File: src/rtl/pipe_skid_reg.sv
// pipe_skid_reg
//   Two-entry pipeline stage register made of a main register and a skid register.
//   Every output comes directly from a flop. As a result, in_ready depends only on
//   the stage's own state and never on out_ready. When the stage holds no valid
//   payload, out_data carries the bubble payload NOP_VAL.
//
// Parameters
//   DATA_W   payload width
//   NOP_VAL  bubble payload presented while out_valid is low
//   CNT_W    width of the backpressure stall counter
//
// Ports
//   clk        rising-edge clock
//   reset      synchronous, active-high reset
//   flush      squash every held entry; this cycle's in_data is dropped
//   in_valid   upstream presents in_data
//   in_ready   stage can accept this cycle (low only when both entries are full)
//   in_data    upstream payload
//   out_valid  main entry is valid
//   out_ready  downstream consumes this cycle
//   out_data   main payload (NOP_VAL when out_valid is low)
//   occ        number of entries held (0..2)
//   stall_cnt  saturating count of cycles with out_valid high and out_ready low
module pipe_skid_reg #(
  parameter int                 DATA_W  = 136,
  parameter logic [DATA_W-1:0]  NOP_VAL = '0,
  parameter int                 CNT_W   = 16
) (
  input  logic              clk,
  input  logic              reset,
  input  logic              flush,
  input  logic              in_valid,
  output logic              in_ready,
  input  logic [DATA_W-1:0] in_data,
  output logic              out_valid,
  input  logic              out_ready,
  output logic [DATA_W-1:0] out_data,
  output logic [1:0]        occ,
  output logic [CNT_W-1:0]  stall_cnt
);

  typedef enum logic [1:0] {
    EMPTY = 2'd0,
    ONE   = 2'd1,
    TWO   = 2'd2
  } state_t;

  state_t              state_reg, state_next;
  logic [DATA_W-1:0]   main_reg, main_next;
  logic [DATA_W-1:0]   skid_reg, skid_next;
  logic [CNT_W-1:0]    stall_cnt_reg, stall_cnt_next;
  logic                out_valid_reg, out_valid_next;
  logic                in_ready_reg, in_ready_next;
  logic [1:0]          occ_reg, occ_next;
  logic                do_accept;
  logic                do_release;

  // Handshake and next-state logic. The status flags out_valid, in_ready and occ
  // are computed from state_next here and then registered below. This keeps every
  // output a plain flop output.
  always_comb begin
    state_next     = state_reg;
    main_next      = main_reg;
    skid_next      = skid_reg;
    stall_cnt_next = stall_cnt_reg;
    do_accept      = in_valid & in_ready_reg;
    do_release     = out_valid_reg & out_ready;

    if (flush) begin
      // A release in this cycle has already been taken by downstream.
      // A pending accept is dropped.
      state_next = EMPTY;
      main_next  = NOP_VAL;
      skid_next  = NOP_VAL;
    end else begin
      case (state_reg)
        EMPTY: begin
          if (do_accept) begin
            state_next = ONE;
            main_next  = in_data;
          end
        end
        ONE: begin
          if (do_accept && do_release) begin
            main_next = in_data;
          end else if (do_accept) begin
            state_next = TWO;
            skid_next  = in_data;
          end else if (do_release) begin
            state_next = EMPTY;
            main_next  = NOP_VAL;
          end
        end
        TWO: begin
          // in_ready is low here, so the only possible event is a release.
          if (do_release) begin
            state_next = ONE;
            main_next  = skid_reg;
            skid_next  = NOP_VAL;
          end
        end
        default: begin
          state_next = EMPTY;
          main_next  = NOP_VAL;
          skid_next  = NOP_VAL;
        end
      endcase
    end

    // The stall counter counts observed backpressure. A flush does not clear it.
    if (out_valid_reg && !out_ready && (stall_cnt_reg != {CNT_W{1'b1}})) begin
      stall_cnt_next = stall_cnt_reg + CNT_W'(1);
    end

    out_valid_next = (state_next != EMPTY);
    in_ready_next  = (state_next != TWO);
    occ_next       = (state_next == TWO) ? 2'd2 :
                     (state_next == ONE) ? 2'd1 : 2'd0;
  end

  always_ff @(posedge clk) begin
    if (reset) begin
      state_reg     <= EMPTY;
      main_reg      <= NOP_VAL;
      skid_reg      <= '0;
      stall_cnt_reg <= '0;
      out_valid_reg <= 1'b0;
      in_ready_reg  <= 1'b1;
      occ_reg       <= 2'd0;
    end else begin
      state_reg     <= state_next;
      main_reg      <= main_next;
      skid_reg      <= skid_next;
      stall_cnt_reg <= stall_cnt_next;
      out_valid_reg <= out_valid_next;
      in_ready_reg  <= in_ready_next;
      occ_reg       <= occ_next;
    end
  end

  assign out_valid = out_valid_reg;
  assign out_data  = main_reg;
  assign in_ready  = in_ready_reg;
  assign occ       = occ_reg;
  assign stall_cnt = stall_cnt_reg;

endmodule
File: config.mk
export PLATFORM = ihp-sg13g2
export DESIGN_NAME = pipe_skid_reg
export DESIGN_NICKNAME = d
export VERILOG_FILES = /design/src/rtl/pipe_skid_reg.sv
export SDC_FILE = /design/constraint.sdc
export NUM_CORES = 1
export LEC_CHECK = 0
export BUFFER_PORTS_ARGS = -buffer_cell sg13g2_buf_2
export CORE_UTILIZATION = 50
export DETAILED_ROUTE_END_ITERATION = 10
export PLACE_DENSITY = 0.79
export SYNTH_ARGS = -nofsm -noshare
export SYNTH_HDL_FRONTEND = slang
export SYNTH_SLANG_ARGS = --single-unit
File: constraint.sdc
create_clock -name clk -period 1.3 [get_ports clk]
set_clock_uncertainty 0.05 [all_clocks]
set_input_delay 0.26 -clock clk [delete_from_list [all_inputs] [get_ports clk]]
set_output_delay 0.26 -clock clk [all_outputs]
set_load 0.01 [all_outputs]
* Yosys cells after proc, flatten, opt, wreduce, memory -nomap -nowiden
Index checks and enable logic that the tools add are counted.
** Storage, ports and cells
- Register bits :: 294
- Latch bits :: 0
- Bits in writable memories :: 0
- ROM bits :: 0
- Bits of input ports :: 141
- Output and inout bits :: 156
- Logic and storage cells :: 51
- Memories kept :: 0
** Cells by class
- $add $sub $neg :: 1
- Multiply operators :: 0
- Div/mod/pow operators :: 0
- $lt $le $gt $ge :: 0
- Equal/unequal tests :: 12
- Shift-type cells :: 0
- Mux-type cells :: 17
- Bitwise operators :: 3
- Reductions and logical operators :: 10
** Operators with widths (count)
- two-way mux 136 bit :: 6
- case mux 136 bit (3 select lines) :: 2
- adder 16 x 1 -> 16 bit (second input constant) :: 1
- != test 16 bit (second input constant) :: 1
- two-way mux 2 bit :: 7
- != test 2 bit (second input constant) :: 5
- AND reduction 4 bit :: 2
- != test 3 bit (second input constant) :: 2
- case mux 2 bit (3 select lines) :: 1
- equality test 2 x 1 -> 1 bit (second input constant) :: 2
- equality test 2 bit (second input constant) :: 2
- OR reduction 2 bit :: 2
- logical AND 1 bit :: 3
- bitwise AND 1 bit :: 2
- zero test 2 bit :: 1
- nonzero test 2 bit :: 1
- zero test 1 bit :: 1
- two-way mux 1 bit :: 1
- inverter 1 bit :: 1

* Logic depth before layout (Yosys ltp)
Gate-level depths: netlist of the first run.
- Depth after elaboration :: 9
- Mapped depth :: 9
- Gate-level depth less buffers :: 4

* Worst setup path after synthesis of the first run
OpenSTA, ideal clock, no wires.
- Path type :: input-to-reg
- From :: in out_ready
- To :: reg stall_cnt_reg[5] (netlist: stall_cnt[5])
- Library setup time :: 0.122 ns
- Arrival :: 1.068 ns
- Path slack :: 0.061 ns
- Stages on the path :: 7
- Path buffers :: 3
- Path through :: buf_8 > nand3b_1 > buf_4 > or2_1 > buf_1 > nor4_1 > mux2_1
** Between the ends
- Word-level cells in the longest chain between the ends :: 3
** RTL lines
- start, declared :: line 36 : input logic out_ready,
- zero test 1 bit :: line 111 : if (out_valid_reg && !out_ready && (stall_cnt_reg != {CNT_W{1'b1}})) begin
- logical AND 1 bit (2 in a row) :: line 111
- end signal, assigned :: line 134 : stall_cnt_reg <= stall_cnt_next;
- end, declared :: line 51 : logic [CNT_W-1:0] stall_cnt_reg, stall_cnt_next;
Every way passes these cells.
A chain may end at the register's enable or synchronous reset.

* Final worst setup path of the first run
- From :: reg out_valid_reg (netlist: out_valid)
- To :: reg main_reg[131] (netlist: out_data[131])
** Between the ends
- Word-level cells in the longest chain between the ends :: 4
** RTL lines
- start, declared :: line 52 : logic out_valid_reg, out_valid_next;
- start signal, assigned :: line 135 : out_valid_reg <= out_valid_next;
- bitwise AND 1 bit * :: line 67 : do_release = out_valid_reg & out_ready;
- logical AND 1 bit :: line 84 : if (do_accept && do_release) begin
- != test 3 bit (no source line) / two-way mux 136 bit (equally long branches)
- AND reduction 4 bit (no source line) / case mux 136 bit (3 select lines) (equally long branches)
- end signal, assigned :: line 132 : main_reg <= main_next;
- end, declared :: line 49 : logic [DATA_W-1:0] main_reg, main_next;
Every way passes the cells marked *; elsewhere a longest branch is shown, timed or not.

==> results_dict.tcl, run 1 <==
set metrics [dict create \
    status "complete, but fails checks" \
    violations "setup timing" \
    ys_ff_latch 293 \
    min_path_type "in2reg" \
    synth_comb_area_leader "compound AO/OA/AOI/OAI gates" \
    synth-compound-area-share 0.247 \
    worstPathCellList "nand4_1 > buf_2 > a21oi_2 > buf_8 > buf_16 > buf_16 > a221oi_1 > a221oi_1" \
    p_per_area_nw_per_um2 603 \
    cts_sinks 293 \
    r2r_slack_ns -0.04 \
    port_buffers 296 \
    finalCritPeriodShare 1.03 \
    hold_viol_final 0 \
    drv_slew 0 \
    crit_slowest_cell "dfrbpq_2" \
    clk_latency_ns 0.31 \
    dr.pass1.iters 5 \
    syn-cell-area_um2 26900 \
    period_needed_ns 1.34 \
    via_per_inst 6.41 \
    ys_types 33 \
    place_area_um2 34100 \
    final_common_cell "buf_2" \
    fill_cells 2381 \
    grt_overflow 0 \
    power.leakage_nw 1290 \
    min_to "skid_reg[22]" \
    worst_pin_slew_ns 0.206 \
    drc 0 \
    crit_required_ns 1.40 \
    grt_pass1_vias 15200 \
    grt_pass1_wl_um 104000 \
    reg2reg_depth 8 \
    timing.final.setup_violations 23 \
    syn2layout_area_growth_pct 38.0 \
    initial_utilization 0.505 \
    wl_per_cell_um 28.4 \
    worstPathMaxFanout 8 \
    drt_wl_total_um 68300 \
    synth_area_per_cell_um2 17.2 \
    whs_ns 0.111 \
    gp_congestion 0.561 \
    hold_depth 3 \
    synth_cells 1565 \
    layout.nets 2544 \
    final_cell_mix "buf_2 (387), tiehi (293), dfrbpq_1 (288)" \
    fanout_violations 0 \
    clk_pin_slew_ns 0.03 \
    max_stage_delay_ns 0.20 \
    arrival_ns 1.44 \
    reg2reg_to "out_data[131]" \
    relSlewSlack 0.918 \
    crit_family "buffers and inverters" \
    die_w_um 267 \
    antenna_found_initial 0 \
    drtIter0Drc 1231 \
    via_count 15400 \
    grt_max_degree 9 \
    synth-xor-area-share 0 \
    cts_buffer_depth 3 \
    synthSimpleGateAreaFrac 0.118 \
    drive_gt1_frac 0.240 \
    cts_root_buf "buf_8" \
    ir_drop_mv 19.1 \
    dp_hpwl_um 53300 \
    die_y_um 267 \
    dp_worst_setup_slack_ns -0.228 \
    r2r-start "out_valid" \
    diodes 0 \
    n_tap_cell 0 \
    final_cell_area_um2 37100 \
    num_rows 61 \
    cts_hold_buffers 0 \
    crit_type "reg2reg" \
    cts_buffers 46 \
    io_pins 297 \
    max_cap_viol_count 0 \
    critPathCaptureType "flip-flop" \
    tritoncts "built" \
    track_usage 0.120 \
    yosysWarningCount 1 \
    ant_nets 0 \
    hp-start "in_data[22]" \
    synth_seq_area_share 0.533 \
    htree_levels 3 \
    core_um2 53300 \
    cp_num_buf_inv 4 \
    synthMuxAreaShare 0.00337 \
    start_kind "flip-flop" \
    worst_slack_ns -0.0351 \
    die_area_um2 71300 \
    rsz0062_at_grt "yes" \
    max_freq_mhz 749 \
]
[power by group]
part	switching [mW]	internal (mW)	total, mW
combinational	1.14	0.936	2.08
sequential	0.0953	12.5	12.6
clock	2.68	5.02	7.70
[cell usage after synthesis]
library cell | count | share of area
nor3_2 | 1 | 0.00061
nand3b_1 | 3 | 0.0014
nand4_1 | 141 | 0.057
o21ai_1 | 145 | 0.049
and3_1 | 3 | 0.0014
inv_2 | 1 | 0.00027
mux2_1 | 5 | 0.0034
a221oi_1 | 273 | 0.15
or4_1 | 1 | 0.00054
buf_2 | 49 | 0.017
nand2b_1 | 2 | 0.00067
buf_1 | 139 | 0.037
nor2b_1 | 6 | 0.0020
and2_1 | 4 | 0.0013
tiehi | 1 | 0.00027
nor2_2 | 1 | 0.00040
a21oi_1 | 148 | 0.050
nor4_1 | 1 | 0.00040
nor4_2 | 2 | 0.0016
or2_1 | 2 | 0.00067
buf_4 | 11 | 0.0059
nor3_1 | 7 | 0.0024
nor2_1 | 13 | 0.0035
or2_2 | 1 | 0.00040
and4_1 | 2 | 0.0011
nand2_1 | 145 | 0.039
dfrbpq_1 | 293 | 0.53
or4_2 | 1 | 0.00061
inv_1 | 143 | 0.029
nand3_1 | 8 | 0.0027
or3_2 | 1 | 0.00054
buf_8 | 10 | 0.0088
a21o_1 | 2 | 0.00094
[how the worst max path moves through the flow]
stage / from / endpoint / slack (ns) / cells after the start
final: out_valid / out_data[131] / -0.04 / 8
after global routing: out_valid / out_data[46] / -0.08 / 8
after CTS: in_ready / skid_reg[64] / 0.008 / 7
after detailed placement: out_ready / out_data[93] / -0.23 / 8
after global placement: out_ready / out_data[88] / -0.18 / 8
after floorplan: out_ready / stall_cnt[5] / 0.06 / 7
[stage by stage]
step	instances	utilization	TNS (ns)	total power, mW
6_report	2405	0.696	-0.339	22.4
5_1_grt	2405	0.696	-5.87	23.0
4_1_cts	2382	0.681	0	22.3
3_5_place_dp	2321	0.639	-36.36	14.6
3_3_place_gp	2321	0.639	-29.85	14.5
2_1_floorplan	1857	-	0	13.6
[layout make-up]
class / count / area (um2) / area share
Inverter: 144 / 786 / 0.0211
Timing Repair Buffer: 707 / 7860 / 0.212
Multi-Input combinational cell: 918 / 9960 / 0.268
Clock buffer: 50 / 2050 / 0.0552
Sequential cell: 293 / 14400 / 0.387
Tie cell: 293 / 2130 / 0.0572
[metal layers]
layer | up-vias | global-route usage | routed length (um)
Metal5 | - | 0.00172 | 293
Metal2 | 7139 | 0.300 | 34400
Metal1 | 7528 | - | -
Metal4 | 14 | 0.00588 | 4300
Metal3 | 742 | 0.185 | 29400
[cells by family after synthesis]
logic type,Yosys count
AOI/OAI and AO/OA,568
other,1
and+or+nand+nor,345
muxes,5
DFF,293
buffers and inverters,353
[worst min-delay path, cell delays in order]
cell and delay, ns:
buf_2 0.07, nand4_1 0.05, a21oi_1 0.06
[timing repair]
action,4_1_cts,5_1_grt
gates cloned,0,0
setup buffers,11,26
endpoints found under the setup margin,164,224
resized for setup,17,92
pin swaps,5,107
No activity file was read; power rests on OpenSTA's default activity.
==> inputs of run 2 (changes only) <==
CORE_ASPECT_RATIO = 0.6   (was unset)
==> run 2 against run 1 <==
The run now ends clean. Count of clock-buffer cells in the layout unchanged. Largest cell class unchanged. Setup slack better by 0.058 ns. Global-route usage up 0.51 points. Fmax up 4.5%.
==> results_dict.tcl, run 2 (synthesized netlist as in run 1, its figures left out) <==
set metrics [dict create \
    status "finished clean" \
    r2r_slack_ns 0.02 \
    max_cap_viol_count 0 \
    via_per_inst 6.35 \
    die_area_um2 71800 \
    combPwrFrac 0.092 \
    critPathCaptureType "flip-flop" \
    drc 0 \
    num_rows 47 \
    power.leakage_nw 1270 \
    finalPower_mw 23.0 \
    die_y_um 215 \
    place_area_um2 34700 \
    clk_pin_slew_ns 0.02 \
    reg2reg_depth 7 \
    hold_depth 3 \
    worst_pin_slew_ns 0.228 \
    crit_type "reg2reg" \
    p_per_area_nw_per_um2 617 \
    power.share.sequential 0.548 \
    crit_required_ns 1.36 \
    htree_levels 3 \
    cts_root_buf "buf_16" \
    via_count 15300 \
    period_needed_ns 1.28 \
    clk_latency_ns 0.27 \
    grt_max_degree 9 \
    worstPathMaxFanout 7 \
    reg2reg_to "out_data[19]" \
    gp_congestion 0.577 \
    start_kind "flip-flop" \
    p_sw_frac 0.174 \
    drive_gt1_frac 0.247 \
    io_pins 297 \
    n_tap_cell 0 \
    antenna_found_initial 0 \
    drv_slew 0 \
    internal-power_mw 19.0 \
    port_buffers 296 \
    cts_sinks 293 \
    max_freq_mhz 783 \
    cts_buffers 46 \
    p_switching_mw 4.02 \
    drt_wl_total_um 70300 \
    arrival_ns 1.34 \
    dp_hpwl_um 56000 \
    fill_cells 2402 \
    hold_viol_final 0 \
    final_cell_area_um2 37300 \
    final_cells 2407 \
    ant_nets 0 \
    dp_cells 2351 \
    tritoncts "built" \
    min_path_type "in2reg" \
    fanout_violations 0 \
    track_usage 0.125 \
    relSlewSlack 0.909 \
    p_clk_frac 0.360 \
    core_um2 53100 \
    ir_drop_mv 16.0 \
    final_common_cell "buf_2" \
    hp-start "in_data[74]" \
    fin_util 0.703 \
    worst_slack_ns 0.0226 \
    dp_worst_setup_slack_ns -0.212 \
    layout.nets 2546 \
    syn2layout_area_growth_pct 38.6 \
    wl_per_cell_um 29.2 \
    cts_buffer_depth 3 \
    grt_overflow 0 \
    diodes 0 \
    r2r-start "out_valid" \
    rsz0062_at_grt "yes" \
    grt_pass1_vias 15600 \
    drtIter0Drc 1172 \
    timing.final.setup_violations 0 \
    initial_utilization 0.507 \
    dr.pass1.iters 5 \
    min_to "skid_reg[74]" \
    finalCritPeriodShare 0.983 \
    final_cell_mix "buf_2 (378), tiehi (293), dfrbpq_1 (290)" \
    die_w_um 335 \
    grt_pass1_wl_um 108000 \
]
[run 2: changes by cell type in the layout (fill, tap and decap cells not counted), moves of 2 or more]
cell / before / now
buf_4: 33 / 55
dfrbpq_1: 288 / 290
dfrbpq_2: 5 / 3
buf_16: 57 / 53
a21oi_1: 144 / 147
buf_2: 387 / 378
buf_8: 80 / 91
buf_1: 200 / 182
a21oi_2: 4 / 1
[run 2: per-stage QoR]
step	setup TNS (ns)	hold slack (ns)
finish	0	0.149
global route	-0.479	0.105
CTS	0	0.109
detailed placement	-32.27	0.241
global placement	-24.75	0.236
floorplan	0	0.231
[run 2: final cells by class]
class                   instances  area, um2  share of cell area
flip-flops and latches        293      14400               0.385
multi-input cells             918       9950               0.267
repair buffers                709       7850               0.210
clock buffers                  50       2250              0.0602
tie cells                     293       2130              0.0570
inverters                     144        789              0.0211
[run 2: power groups by stage]
stage | registers, mW | logic [mW] | clock network (mW)
2_1_floorplan | 12.7 | 0.851 | 0
3_3_place_gp | 12.7 | 1.96 | 0
3_5_place_dp | 12.7 | 2.01 | 0
4_1_cts | 12.6 | 2.04 | 8.36
5_1_grt | 12.6 | 2.30 | 8.69
6_report | 12.6 | 2.13 | 8.29
[run 2: worst max-delay path, stage by stage, from the launching register on]
cell and delay [ns]:
dfrbpq_2 0.21, nand4_1 0.16, a21oi_2 0.14, buf_8 0.12
buf_4 0.11, buf_2 0.09, a221oi_1 0.07, a221oi_1 0.18
[run 2: worst max path at each step]
| stage | start | endpoint | slack (ns) | cells past startpoint |
|---|---|---|---|---|
| finish | out_valid | out_data[19] | 0.02 | 7 |
| global route | out_valid | out_data[19] | -0.04 | 7 |
| CTS | out_valid | skid_reg[126] | 0.0003 | 7 |
| detailed placement | out_ready | out_data[128] | -0.21 | 8 |
| global placement | out_ready | out_data[26] | -0.16 | 7 |
| floorplan | out_ready | stall_cnt[5] | 0.06 | 7 |
[run 2: routing by layer]
layer   GRT usage  share of wire  wire [um]
Metal2      0.304           0.50      35100
Metal3      0.204           0.45      31500
Metal4    0.00382          0.052       3650
Metal5          0        0.00084         59
[run 2: timing repair]
action,CTS,global route
setup endpoints to repair,248,193
pin swaps,3,35
hold buffers,0,0
endpoints found under the hold margin,0,0
gates resized for setup,13,47
setup buffers,2,4
cloned,0,0
